## src/rtl/port_io_bridge.sv

```systemverilog
// rtl/port_io_bridge.sv - host-side bridge for CPU In_port/int and Out_port
// Ingress FIFO feeds one byte at a time to the CPU with an interrupt pulse; egress FIFO captures OUT writes.
module port_io_bridge #(
   parameter int DEPTH     = 4,
   parameter int INT_PULSE = 2
) (
   input  logic                    clk,
   input  logic                    rst,
   input  logic [7:0]              host_in_data,
   input  logic                    host_in_valid,
   output logic                    host_in_ready,
   output logic [7:0]              host_out_data,
   output logic                    host_out_valid,
   input  logic                    host_out_ready,
   output logic [7:0]              cpu_in_port,
   output logic                    cpu_int,
   input  logic                    cpu_in_ack,
   input  logic [7:0]              cpu_out_port,
   input  logic                    cpu_out_stb,
   input  logic                    cpu_hlt,
   output logic                    egress_ovf,
   output logic [$clog2(DEPTH):0]  ingress_level
);

   localparam int AW = $clog2(DEPTH);
   localparam int CW = (INT_PULSE > 1) ? $clog2(INT_PULSE) : 1;
   localparam logic [AW:0]   PTR_ONE = {{AW{1'b0}}, 1'b1};
   localparam logic [CW-1:0] CNT_ONE = {{(CW-1){1'b0}}, 1'b1};
   localparam logic [CW-1:0] CNT_LOAD = CW'(INT_PULSE - 1);

   localparam logic [1:0] S_IDLE  = 2'd0;
   localparam logic [1:0] S_PULSE = 2'd1;
   localparam logic [1:0] S_WAIT  = 2'd2;

   logic [7:0]    in_mem_q [DEPTH];
   logic [AW:0]   in_wr_q, in_rd_q, in_lvl_q;
   logic          in_empty, in_full, in_push, in_pop;

   logic [7:0]    eg_mem_q [DEPTH];
   logic [AW:0]   eg_wr_q, eg_rd_q;
   logic          eg_empty, eg_full, eg_push, eg_pop, ovf_q;

   logic [1:0]    state_q, state_d;
   logic [CW-1:0] cnt_q, cnt_d;
   logic          int_q, int_d;
   logic [7:0]    port_q, port_d;

   assign in_empty = (in_wr_q == in_rd_q);
   assign in_full  = (in_wr_q[AW] != in_rd_q[AW]) && (in_wr_q[AW-1:0] == in_rd_q[AW-1:0]);
   assign in_push  = host_in_valid & ~in_full;

   assign eg_empty = (eg_wr_q == eg_rd_q);
   assign eg_full  = (eg_wr_q[AW] != eg_rd_q[AW]) && (eg_wr_q[AW-1:0] == eg_rd_q[AW-1:0]);
   assign eg_pop   = ~eg_empty & host_out_ready;
   // A full egress can still take a strobe when the host frees a slot on the same edge.
   assign eg_push  = cpu_out_stb & (~eg_full | eg_pop);

   assign host_in_ready  = ~in_full;
   assign host_out_valid = ~eg_empty;
   assign host_out_data  = eg_empty ? 8'h00 : eg_mem_q[eg_rd_q[AW-1:0]];
   assign cpu_in_port    = port_q;
   assign cpu_int        = int_q;
   assign egress_ovf     = ovf_q;
   assign ingress_level  = in_lvl_q;

   always_comb begin
      state_d = state_q;
      cnt_d   = cnt_q;
      int_d   = int_q;
      port_d  = port_q;
      in_pop  = 1'b0;
      case (state_q)
         S_IDLE: begin
            if (!in_empty && !cpu_hlt) begin
               port_d  = in_mem_q[in_rd_q[AW-1:0]];
               int_d   = 1'b1;
               cnt_d   = CNT_LOAD;
               state_d = S_PULSE;
            end
         end
         S_PULSE: begin
            if (cpu_in_ack) begin
               in_pop  = 1'b1;
               int_d   = 1'b0;
               state_d = S_IDLE;
            end else if (cnt_q == '0) begin
               int_d   = 1'b0;
               state_d = S_WAIT;
            end else begin
               cnt_d = cnt_q - CNT_ONE;
            end
         end
         S_WAIT: begin
            if (cpu_in_ack) begin
               in_pop  = 1'b1;
               state_d = S_IDLE;
            end
         end
         default: begin
            int_d   = 1'b0;
            state_d = S_IDLE;
         end
      endcase
   end

   always_ff @(posedge clk or negedge rst) begin
      if (!rst) begin
         state_q <= S_IDLE;
         cnt_q   <= '0;
         int_q   <= 1'b0;
         port_q  <= 8'h00;
      end else begin
         state_q <= state_d;
         cnt_q   <= cnt_d;
         int_q   <= int_d;
         port_q  <= port_d;
      end
   end

   always_ff @(posedge clk or negedge rst) begin
      if (!rst) begin
         in_wr_q  <= '0;
         in_rd_q  <= '0;
         in_lvl_q <= '0;
      end else begin
         if (in_push) in_wr_q <= in_wr_q + PTR_ONE;
         if (in_pop)  in_rd_q <= in_rd_q + PTR_ONE;
         case ({in_push, in_pop})
            2'b10:   in_lvl_q <= in_lvl_q + PTR_ONE;
            2'b01:   in_lvl_q <= in_lvl_q - PTR_ONE;
            default: in_lvl_q <= in_lvl_q;
         endcase
      end
   end

   always_ff @(posedge clk or negedge rst) begin
      if (!rst) begin
         eg_wr_q <= '0;
         eg_rd_q <= '0;
         ovf_q   <= 1'b0;
      end else begin
         if (eg_push) eg_wr_q <= eg_wr_q + PTR_ONE;
         if (eg_pop)  eg_rd_q <= eg_rd_q + PTR_ONE;
         if (cpu_out_stb && !eg_push) ovf_q <= 1'b1;
      end
   end

   // Storage carries no reset: pointers define validity, stale contents are never observed.
   always_ff @(posedge clk) begin
      if (in_push) in_mem_q[in_wr_q[AW-1:0]] <= host_in_data;
      if (eg_push) eg_mem_q[eg_wr_q[AW-1:0]] <= cpu_out_port;
   end

endmodule

```

## config.mk

```make
export PLATFORM = ihp-sg13g2
export DESIGN_NAME = port_io_bridge
export DESIGN_NICKNAME = d
export VERILOG_FILES = /design/src/rtl/port_io_bridge.sv
export SDC_FILE = /design/constraint.sdc
export NUM_CORES = 1
export LEC_CHECK = 0
export ABC_AREA = 1
export BUFFER_PORTS_ARGS = -buffer_cell sg13g2_buf_2
export CELL_PAD_IN_SITES_DETAIL_PLACEMENT = 0
export CELL_PAD_IN_SITES_GLOBAL_PLACEMENT = 1
export CORE_MARGIN = 25
export CORE_UTILIZATION = 40
export DETAILED_ROUTE_END_ITERATION = 16
export PLACE_DENSITY = 0.77
export SYNTH_ARGS = -nofsm -noshare
export SYNTH_HDL_FRONTEND = slang
export SYNTH_SLANG_ARGS = --single-unit
```

## constraint.sdc

```tcl
create_clock -name clk -period 1.4 [get_ports clk]
set_input_delay 0.28 -clock clk [delete_from_list [all_inputs] [get_ports clk]]
set_output_delay 0.28 -clock clk [all_outputs]
set_load 0.01 [all_outputs]
```

# Yosys cells after proc, flatten, opt, wreduce, memory -nomap -nowiden
# Memories as Yosys holds them, arrays and structs flattened. A register that Yosys moved wholly into a read port is not among the register bits.
# Cells that the tools add are included.
[op_classes]
n_addsub = 7
eq_ne = 14
mux = 20
bitwise = 8
reduce_logical = 16
[ops]
columns = ["op", "n"]
rows = [
  ["adder 3 x 1 -> 3 bit (second input constant)", 5],
  ["2-to-1 mux 1 bit", 11],
  ["AND reduction 3 bit", 3],
  ["2-to-1 mux 2 bit", 4],
  ["2-to-1 mux 8 bit", 1],
  ["equality test 3 bit", 2],
  ["inequality test 2 bit (second input constant)", 3],
  ["case mux 2 bit (3 select lines)", 1],
  ["case mux 3 bit (2 select lines)", 1],
  ["equality test 2 x 1 -> 1 bit (second input constant)", 2],
  ["equality test 2 bit", 2],
  ["equality test 2 bit (second input constant)", 2],
  ["logical AND 1 bit", 4],
  ["zero test 1 bit", 4],
  ["inverter 1 bit", 4],
  ["nonzero test 2 bit", 2],
  ["AND 1 bit", 3],
  ["inequality test 3 bit (second input constant)", 1],
  ["case mux 1 bit (3 select lines)", 1],
  ["subtractor 3 x 1 -> 3 bit (second input constant)", 1],
  ["zero test 2 bit", 1],
  ["inequality test 1 bit", 2],
  ["case mux 1 bit (2 select lines)", 1],
  ["AND reduction 2 bit", 1],
  ["3 further kinds", 3],
]
[word_totals]
ff_bits = 20
mem_bits_rw = 64
in_bits = 23
elab_cells = 76
mem_count = 2
[mem_list]
columns = ["name", "depth", "word_bits", "rd", "rd_ports_with_merged_regs", "write_ports", "line", "text"]
rows = [
  ["eg_mem_q", 4, 8, 1, 0, 1, "39", "logic [7:0] eg_mem_q [DEPTH];"],
  ["in_mem_q", 4, 8, 1, 1, 1, "35", "logic [7:0] in_mem_q [DEPTH];"],
]

# Logic depth before layout (Yosys ltp)
# Gate-level depths: netlist of the first run.
[logic_depth]
ltp_word = 7
ltp_mapped = 8
mapped_depth_nobuf = 7

# Worst setup path after synthesis of the first run
# No wires, ideal clock.
[synth_timing]
path_type = "flip-flop to flip-flop"
from = "register in_wr_q[1]"
to = "memory in_mem_q[3][7]"
setup_ns = 0.126
arrival_time_ns = 0.967
t_required_ns = 1.274
slack_ns = 0.306
stages_incl_launch_ff = 9
n_path_buf = 1
path_cell_list = "dfrbpq_1 > xnor2_1 > nand3_1 > nand2_2 > nor2_2 > nand2_2 > buf_8 > nand2_1 > o21ai_1"
[synth_via]
elab_chain_len = 6
[synth_lines]
columns = ["element", "line", "text"]
rows = [
  ["start, declared", "36", "logic [AW:0] in_wr_q, in_rd_q, in_lvl_q;"],
  ["start signal, assigned", "126", "if (in_push) in_wr_q <= in_wr_q + PTR_ONE;"],
  ["equality test 2 bit", "49", "assign in_full = (in_wr_q[AW] != in_rd_q[AW]) && (in_wr_q[AW-1:0] == in_rd_q[AW-1:0]);"],
  ["logical AND 1 bit", "49", ""],
  ["inverter 1 bit", "n/a", ""],
  ["net host_in_ready", "11", "output logic host_in_ready,"],
  ["AND 1 bit", "50", "assign in_push = host_in_valid & ~in_full;"],
  ["2-to-1 mux 1 bit", "150", "if (in_push) in_mem_q[in_wr_q[AW-1:0]] <= host_in_data;"],
  ["2-to-1 mux 1 bit (implied by the code)", "150", ""],
  ["end, declared", "35", ""],
]
# The timed path passes the listed nets, and every way through them passes these cells.

# Worst setup path in the final report of the first run
[layout_timing]
from = "register eg_rd_q[0]"
to = "output host_out_data[6]"
[layout_via]
elab_chain_len = 2
elab_cells_between_ends = 3
[layout_lines]
columns = ["element", "line", "text"]
rows = [
  ["start, declared", "40", "logic [AW:0] eg_wr_q, eg_rd_q;"],
  ["start signal, assigned", "143", "if (eg_pop) eg_rd_q <= eg_rd_q + PTR_ONE;"],
  ["memory read (4 x 8 bit) / equality test 3 bit (equally long branches)", "n/a", ""],
  ["2-to-1 mux 8 bit (*)", "60", "assign host_out_data = eg_empty ? 8'h00 : eg_mem_q[eg_rd_q[AW-1:0]];"],
  ["end, declared", "12", "output logic [7:0] host_out_data,"],
]
# Mark *: on every way between the ends. The rest lies on a longest branch, timed or not.

==> run summary, run 1 <==
=================================================================================================
Inserted tap cell count                                                                         0
Leakage power of the design                                                                634 nW
Count of clock tree sinks                                                                      92
Leading post-synthesis cells by cell area                                            sg13g2_dfrbpq_1, sg13g2_o21ai_1, sg13g2_nand2_1
Total power density per cell area                                                     1140 nW/µm²
IO Port Bufs                                                                                   45
Placeable core region                                                                  18,700 µm²
Most frequently used cell type in the post-synthesis netlist                         sg13g2_dfrbpq_1
Via count of the first global-routing pass                                                  3,401
Combinational fraction of design power                                                      31.6%
Total I/O pin count                                                                            46
Total routed wirelength                                                                   13.2 mm
Setup crit start kind                                                                        flop
Post-layout minimum cycle time                                                            1430 ps
Via count                                                                                   3,237
Root Buffer                                                                          sg13g2_buf_4
Share of the synthesized area in the top cell type                                          59.2%
Antenna violations before repair                                                                0
Ant. Diodes                                                                                     0
Pins Over Slew Limit                                                                            0
Overall die area                                                                       35,300 µm²
Wire length of the first global-routing pass                                              20.8 mm
Setup repair after global routing missed its margin                                           yes
Switching power summed over all nets                                                      2.90 mW
Worst-path clk slew                                                                         40 ps
Total Power                                                                               10.6 mW
Total overflow reported by the global router                                                    0
Sequential fraction of the synthesis area                                                   59.2%
Net switching share of the total power                                                      27.3%
Post-Synthesis Cell Area                                                                 7610 µm²
TritonCTS buffer count                                                                         17
Die Y-Extent                                                                               188 µm
Layout cell share with drive strength beyond 1                                              17.6%
Biggest area consumer among synthesized cells                                        sg13g2_dfrbpq_1
Count of hold buffers inserted by post-cts repair                                               0
Path class of the lowest-slack min-delay path                                        primary input to flop
Clock network power share                                                                   14.1%
Number of max-fanout violations in the final report                                             1
Drt wl/cell                                                                               22.1 µm
Worst Tran Pin Value                                                                       348 ps
Worst path required time                                                                  1120 ps
Post-Layout Cell Count                                                                        596
Violated checks                                                                      fanout limit, setup timing
Worst Path Class, Setup                                                              flop to primary output
Layout area overhead                                                                        22.3%
Endpoint class of the critical path                                                  primary output
Final Skew                                                                                3.43 ps
Buffer depth of the longest clock path                                                          2
Detail Placement HPWL                                                                     10.1 mm
Final Util                                                                                  49.8%
Row Count                                                                                      36
Internal Dissipation                                                                      7.71 mW
Hold violation total from the final report                                                      0
Cell count after placement                                                                    562
Most used flip-flop cell after synthesis                                             sg13g2_dfrbpq_1
Leading cell types by count after synthesis                                          sg13g2_dfrbpq_1, sg13g2_nand2_1, sg13g2_o21ai_1, sg13g2_inv_1, sg13g2_nor2_1
Fraction of power consumed by sequential logic                                              54.2%
Total setup violations reported at the end of the flow                                          7
Remaining design rule violation count                                                           0
Slew Limit Headroom                                                                         86.1%
Run status                                                                           complete, but fails checks
Net count reported at finish                                                                  617
Number of distinct library cell variants in the gate-level netlist after synthesis             24
Initial drt markers                                                                           165
Final GP Congestion                                                                         0.472
Largest net degree at the start of global routing                                              17
Die Wd                                                                                     188 µm
Drt pass-1 iters                                                                                4
Ratio of routed vias to standard cells                                                       5.43
F_max                                                                                     701 MHz
CTS H-tree lvls                                                                                 4
Filler Cells Inserted                                                                       1,106
ANT nets after route                                                                            0
Yosys reg bits                                                                                 92
Worst endpoint data arrival time                                                          1150 ps
Yosys warning count                                                                             1
Cell count after synthesis                                                                    439
Final worst-path cycle share                                                                 102%
Count of max-cap constraint violations                                                          0
Top fanout value on the critical path                                                           8
Worst-Skew Late Latency                                                                    330 ps
TritonCTS clock tree                                                                        built
Synthesized area per cell                                                                17.3 µm²
Global-route usage over all layers                                                          5.08%
Worst setup margin                                                                       -25.7 ps
Maximum vdd ir drop                                                                      0.0572 V
Initial standard-cell utilization of the core                                               40.7%
=================================================================================================
critical path, stage by stage, from the launching register on:
cell and delay (ps):
sg13g2_dfrbpq_2 190, sg13g2_buf_8 80, sg13g2_buf_16 80, sg13g2_buf_16 70
sg13g2_o21ai_1 80, sg13g2_a21oi_1 40, sg13g2_a221oi_1 120, sg13g2_nor2_2 60
sg13g2_buf_2 90
stage by stage:
stage / hold WS (ps) / setup TNS (ps) / area (µm²) / setup slack (ps)
6_report: 112 / -86.0 / 9310 / -25.7
2_1_floorplan: 264 / 0 / 8070 / 306
4_1_cts: 91.3 / -202 / 9150 / -51.1
3_5_place_dp: 282 / 0 / 8550 / 130
3_3_place_gp: 273 / 0 / 8550 / 169
5_1_grt: 97.8 / -1040 / 9310 / -124
layout by cell type (no fill, tap or decap), types with 2 or more instances in the layout:
master           synthesis  layout
sg13g2_nand4_1           2       2
sg13g2_buf_1             5      24
sg13g2_nand2b_1          3       2
sg13g2_tiehi             1      64
sg13g2_nor2_2            1       6
sg13g2_inv_1            45      46
sg13g2_nand3_1           9       9
sg13g2_dfrbpq_2          0       5
sg13g2_xor2_1            7       7
sg13g2_nand2_2           3       4
sg13g2_buf_4             1       3
sg13g2_nand2_1          85      84
sg13g2_nor2_1           27      22
sg13g2_nor2b_1           3       3
sg13g2_a221oi_1         16      16
sg13g2_a21oi_1          25      25
sg13g2_buf_2             6      52
sg13g2_buf_8             7      28
sg13g2_xnor2_1          13      13
sg13g2_dfrbpq_1         92      87
sg13g2_nand3b_1          3       3
sg13g2_buf_16            0       2
sg13g2_o21ai_1          82      82
sg13g2_inv_4             0       2
layout make-up:
cell class                 count  area [µm²]  area share [%]
sequential                    92        4520            48.5
multi-input combinational    282        2610            28.0
timing repair buffer          92        1050            11.3
tie                           64         464            4.99
clock buffer                  17         392            4.21
inverter                      45         258            2.77
clock inverter                 4        21.8           0.234
logic make-up after synthesis:
logic type / Yosys count / share of synthesized area, %
AND/OR/NAND/NOR: 139 / 14.3
AO/OA/AOI/OAI: 123 / 15.8
buffers and inverters: 64 / 6.77
XOR/XNOR: 20 / 3.81
flip-flops: 92 / 59.2
other: 1 / 0.0954
flip-flops by register name, summed over array words and instances, names as in the netlist:
signal	cells
eg_mem_q	32
in_mem_q	32
cpu_in_port	8
eg_rd_q	3
eg_wr_q	3
in_rd_q	3
in_wr_q	3
ingress_level	3
state_q	2
cnt_q	1
cpu_int	1
egress_ovf	1
power groups by stage:
stage               Combinational (mW)  Sequential [mW]  Clock (mW)
global route                      3.80             5.85        1.64
finish                            3.36             5.76        1.50
detailed placement                2.93             5.78           0
floorplan                         1.99             5.68           0
global placement                  2.86             5.76           0
CTS                               3.20             5.76        1.54
worst paths after layout:
path                       startpoint                to  slack [ps]  cells after the start
min in group asynchronous         rst             cnt_q         210                      1
max in group asynchronous         rst        eg_wr_q[2]         900                      2
setup / recovery           eg_rd_q[0]  host_out_data[6]         -30                      8
hold / removal             cpu_in_ack        state_q[1]         110                      2
setup reg to reg           eg_rd_q[0]    eg_mem_q[0][6]         100                      8
hold reg to reg            egress_ovf        egress_ovf         290                      1
repair_timing:
action / CTS / global route
setup buffers: 6 / 7
resized for setup: 23 / 13
pin swaps: 11 / 9
endpoints found under the setup margin: 8 / 26
layer usage:
metal | track usage, % | wire (µm) | share of wire (%)
Metal2 | 12.4 | 7200 | 55
Metal3 | 8.32 | 5800 | 44
Metal4 | 0 | 156 | 1.2
Metal5 | 0 | 0 | 0
(Power assumes the default switching activity.)
==> run 2, diff against run 1 <==
--- a/config.mk
+++ b/config.mk
@@ -10,9 +10,9 @@
 export CELL_PAD_IN_SITES_DETAIL_PLACEMENT = 0
 export CELL_PAD_IN_SITES_GLOBAL_PLACEMENT = 1
 export CORE_MARGIN = 25
-export CORE_UTILIZATION = 40
+export CORE_UTILIZATION = 35
 export DETAILED_ROUTE_END_ITERATION = 16
-export PLACE_DENSITY = 0.77
+export PLACE_DENSITY = 0.69
 export SYNTH_ARGS = -nofsm -noshare
 export SYNTH_HDL_FRONTEND = slang
 export SYNTH_SLANG_ARGS = --single-unit
==> run summary, run 2 (synthesized netlist as in run 1, its figures left out) <==
============================================================================
Most common library cell in the layout ignoring fill and taps   sg13g2_dfrbpq_1
F_max                                                                747 MHz
Via count of the first global-routing pass                             3,340
Slowest cell on the critical path                               sg13g2_dfrbpq_2
Slew Limit Headroom                                                    90.4%
Top fanout value on the critical path                                      8
FF-to-FF setup slack                                                  160 ps
Endpoint class of the critical path                             primary output
Hold violation total from the final report                                 0
Top delay family on crit path                                   buffers and inverters
Maximum vdd ir drop                                                0.00797 V
Row Count                                                                 38
Worst-path clk slew                                                    30 ps
TritonCTS buffer count                                                    17
Post-layout minimum cycle time                                       1340 ps
Ratio of routed vias to standard cells                                  5.41
Overall die area                                                  39,000 µm²
Final worst-path cycle share                                           95.6%
CTS H-tree lvls                                                            4
Root Buffer                                                     sg13g2_buf_8
Sum of negative setup slack                                             0 ps
Count of clock tree sinks                                                 92
Reg2Reg Capture Point                                           eg_mem_q[3][7]
Total routed wirelength                                              13.5 mm
CP bufs+invs                                                               3
Die Wd                                                                197 µm
Top cell by count, worst path                                   sg13g2_buf_8
Layout cell share with drive strength beyond 1                         16.2%
Detail Placement HPWL                                                10.3 mm
Post-Layout Cell Count                                                   593
Global-route usage over all layers                                     4.82%
Antenna violations before repair                                           0
Largest net degree at the start of global routing                         17
Pre-CTS WS                                                            106 ps
Number of max-fanout violations in the final report                        1
Placeable core region                                             21,100 µm²
Initial standard-cell utilization of the core                          36.1%
R2R cell count                                                             7
Cell count after placement                                               564
Setup repair after global routing missed its margin                      yes
Worst-Skew Late Latency                                               300 ps
Total power density per cell area                                1210 nW/µm²
Wire length of the first global-routing pass                         21.3 mm
Worst endpoint data arrival time                                     1060 ps
Total Power                                                          11.4 mW
Pins Over Slew Limit                                                       0
Worst min-delay path endpoint                                     state_q[1]
Total overflow reported by the global router                               0
Violated checks                                                 fanout limit
Die Y-Extent                                                          197 µm
Total setup violations reported at the end of the flow                     0
Run status                                                      complete, but fails checks
Worst path required time                                             1120 ps
Worst hold start                                                  cpu_in_ack
CP peak stage delay                                                   190 ps
Highest-count cells in the layout ignoring fill and taps        sg13g2_dfrbpq_1, sg13g2_nand2_1, sg13g2_o21ai_1
Leakage power of the design                                           780 nW
Cell breakdown of the critical path                             buf_8 -> buf_8 -> o21ai_1 -> a21oi_1 -> a221oi_1 -> nor2_1 -> buf_2
Via count                                                              3,206
Final Skew                                                           7.57 ps
Worst setup margin                                                   61.7 ps
Number of instances on the worst hold path                                 2
Layout area overhead                                                   24.7%
Initial drt markers                                                      139
Net count reported at finish                                             614
Ant. Diodes                                                                0
ANT nets after route                                                       0
Path class of the lowest-slack min-delay path                   primary input to flop
Count of hold buffers inserted by post-cts repair                          0
Setup crit start kind                                                   flop
Total I/O pin count                                                       46
Count of max-cap constraint violations                                     0
TritonCTS clock tree                                                   built
Remaining design rule violation count                                      0
Launching point of the worst reg2reg path                         eg_wr_q[0]
Drt pass-1 iters                                                           6
Worst Path Class, Setup                                         flop to primary output
Buffer depth of the longest clock path                                     2
Worst setup path start                                            eg_rd_q[0]
Inserted tap cell count                                                    0
Worst Tran Pin Value                                                  240 ps
Drt wl/cell                                                          22.8 µm
Final GP Congestion                                                    0.497
Filler Cells Inserted                                                  1,267
IO Port Bufs                                                              45
============================================================================
-- run 2: final cells by class --
type / instances / area [µm²] / area share (%)
clock buffer: 17 / 749 / 7.90
sequential: 92 / 4520 / 47.6
clock inverter: 4 / 21.8 / 0.229
inverter: 45 / 258 / 2.72
multi-input combinational: 282 / 2610 / 27.5
timing repair buffer: 89 / 871 / 9.18
tie: 64 / 464 / 4.89
-- run 2: routing by layer --
layer   part of all wire, %  GRT usage [%]  wire length [µm]  vias up
Metal3                   45           7.92              6040       22
Metal2                   55           11.7              7410     1404
Metal5                    0              0                 0        -
Metal4                 0.74         0.0453               100        0
Metal1                    -              -                 -     1780
-- run 2: worst max path at each step --
stage	end	slack, ps	depth (start not counted)
2_1_floorplan	in_mem_q[3][7]	310	8
3_3_place_gp	host_out_data[1]	140	6
3_5_place_dp	host_out_data[1]	110	6
4_1_cts	host_out_data[4]	6	7
5_1_grt	host_out_data[3]	-50	7
6_report	host_out_data[7]	60	7
-- run 2: report_power, final --
part | internal, mW | total [mW] | switching, mW
sequential | 5.30 | 5.76 | 0.464
clock | 1.72 | 2.50 | 0.784
combinational | 1.39 | 3.18 | 1.80
total | 8.40 | 11.4 | 3.04
-- run 2: what timing repair did --
action | 4_1_cts | 5_1_grt
setup buffers | 1 | 7
gates resized for setup | 20 | 12
setup endpoints to repair | 8 | 23
pin swaps | 1 | 18
-- run 2: through the flow --
stage | hold WS [ps] | cell area, µm² | utilization, %
6_report | 143 | 9490 | 45.0
5_1_grt | 128 | 9490 | 45.0
4_1_cts | 129 | 9370 | 44.4
3_5_place_dp | 279 | 8510 | 40.4
3_3_place_gp | 276 | 8510 | 40.4
2_1_floorplan | 264 | 8070 | -
-- run 2: worst reg2reg max path, delay by kind of cell (launching register included) --
family                    cells  stage delay, ps
buffers and inverters         1             190
DFF                           1             210
xor gates and xnor gates      1             120
AOI/OAI and AO/OA             1              50
and+or+nand+nor               4             540
==> run 3, diff against run 2 <==
--- a/config.mk
+++ b/config.mk
@@ -13,6 +13,8 @@
 export CORE_UTILIZATION = 35
 export DETAILED_ROUTE_END_ITERATION = 16
 export PLACE_DENSITY = 0.69
+export SETUP_SLACK_MARGIN = 0.4
+export SKIP_CTS_REPAIR_TIMING = 1
 export SYNTH_ARGS = -nofsm -noshare
 export SYNTH_HDL_FRONTEND = slang
 export SYNTH_SLANG_ARGS = --single-unit
==> run summary, run 3 (synthesized netlist as in run 1, its figures left out) <==
============================================================================
Total routed wirelength                                              14.3 mm
Via count of the first global-routing pass                             3,487
Drt wl/cell                                                          22.1 µm
Most common library cell in the layout ignoring fill and taps   sg13g2_o21ai_1
TritonCTS buffer count                                                    17
Highest-count cells in the layout ignoring fill and taps        sg13g2_o21ai_1, sg13g2_dfrbpq_1, sg13g2_tiehi
Number of max-fanout violations in the final report                        1
Final Skew                                                           14.2 ps
Placeable core region                                             21,100 µm²
Count of clock tree sinks                                                 92
TritonCTS clock tree                                                   built
Worst-path clk slew                                                    30 ps
Post-route cell area                                              10,700 µm²
Global-route usage over all layers                                     4.88%
Instance area at placement                                          8630 µm²
Root Buffer                                                     sg13g2_buf_8
Drt pass-1 iters                                                           4
Largest net degree at the start of global routing                         17
Net count reported at finish                                             655
Run status                                                      complete, but fails checks
Ratio of routed vias to standard cells                                  5.31
Count of max-cap constraint violations                                     0
CTS H-tree lvls                                                            4
Final GP Congestion                                                    0.496
Die Wd                                                                197 µm
Total power density per cell area                                1190 nW/µm²
Setup repair after global routing missed its margin                      yes
Initial standard-cell utilization of the core                          36.1%
Layout cell share with drive strength beyond 1                         31.1%
Total Power                                                          12.7 mW
Worst-Skew Late Latency                                               300 ps
Post-layout minimum cycle time                                       1380 ps
Maximum vdd ir drop                                                 0.0154 V
Top cell by count, worst path                                   sg13g2_buf_8
Die Y-Extent                                                          197 µm
Slowest cell on the critical path                               sg13g2_dfrbpq_2
Routed wire length on Metal4                                          209 µm
Path class of the lowest-slack min-delay path                   primary input to flop
Wire length of the first global-routing pass                         21.6 mm
Detail Placement HPWL                                                10.5 mm
Pins Over Slew Limit                                                       0
Setup crit start kind                                                   flop
Hold violation total from the final report                                 0
CP peak stage delay                                                   210 ps
Violated checks                                                 fanout limit
Slew Limit Headroom                                                    90.3%
Cell breakdown of the critical path                             buf_8 -> nor2_2 -> buf_8 -> a221oi_1 -> nor2_1 -> buf_2
Initial drt markers                                                      148
Antenna violations before repair                                           0
Total area of sequential cells                                      4530 µm²
Final worst-path cycle share                                           98.5%
Remaining design rule violation count                                      0
FF-to-FF setup slack                                                  230 ps
Leakage power of the design                                           729 nW
Worst Tran Pin Value                                                  243 ps
Inserted tap cell count                                                    0
Worst endpoint data arrival time                                     1100 ps
Worst path required time                                             1120 ps
Overall die area                                                  39,000 µm²
Worst Path Class, Setup                                         flop to primary output
Routed length on Metal3                                              6.08 mm
Combined area of the multi-input logic cells                        2830 µm²
Ant. Diodes                                                                0
Endpoint class of the critical path                             primary output
F_max                                                                725 MHz
Layout area overhead                                                   40.6%
Filler Cells Inserted                                                  1,211
Worst hold margin                                                     152 ps
Top fanout value on the critical path                                      8
Row Count                                                                 38
DRT Metal2 WL                                                        7.97 mm
IO Port Bufs                                                              45
Via count                                                              3,421
Total I/O pin count                                                       46
ANT nets after route                                                       0
Total overflow reported by the global router                               0
Total setup violations reported at the end of the flow                     0
Buffer depth of the longest clock path                                     2
============================================================================
-- run 3: changes by cell type in the layout (fill, tap and decap cells not counted), sizes merged --
cell,change
buf,+51
-- run 3: final cells by class --
| class | count | share of cell area [%] |
|---|---|---|
| multi-input combinational | 282 | 26.4 |
| sequential | 92 | 42.3 |
| clock buffer | 27 | 7.68 |
| timing repair buffer | 130 | 16.5 |
| tie | 64 | 4.34 |
| clock inverter | 4 | 0.203 |
| inverter | 45 | 2.49 |
-- run 3: path summary, 6_finish.rpt --
path,from,end,cells after the start
worst max-delay path,eg_rd_q[0],host_out_data[0],6
worst min-delay path,cpu_in_ack,state_q[1],2
min in group asynchronous,rst,cpu_in_port[5],1
worst max register to register,eg_wr_q[0],eg_mem_q[0][4],8
max in group asynchronous,rst,cpu_in_port[7],2
worst min register to register,egress_ovf,egress_ovf,1
-- run 3: where the power goes --
part	switching [mW]	total (mW)	internal [mW]
clock	0.814	2.61	1.80
sequential	0.508	5.82	5.31
combinational	2.05	4.25	2.20
total	3.37	12.7	9.31
-- run 3: critical path: cells and delay by family (launching register included) --
| kind | cells | cell delay (ps) |
|---|---|---|
| and+or+nand+nor | 2 | 120 |
| DFF | 1 | 210 |
| buffers and inverters | 3 | 290 |
| AOI/OAI and AO/OA | 1 | 200 |
-- run 3: metal layers --
layer   share of wire [%]  vias to the layer above  global-route usage [%]
Metal4                1.5                        0                   0.102
Metal2                 56                     1518                    12.0
Metal3                 43                       39                    7.88
Metal1                  -                     1864                       -
Metal5                  0                        -                       0
-- run 3: per-stage QoR --
step | cells | utilization, % | setup TNS, ps | worst slack (ps)
after floorplan | 502 | - | 0 | 328
after global placement | 568 | 40.9 | 0 | 142
after detailed placement | 568 | 40.9 | 0 | 134
after CTS | 599 | 44.9 | -1360 | -209
after global routing | 644 | 50.7 | -361 | -68.9
final | 644 | 50.7 | 0 | 20.7
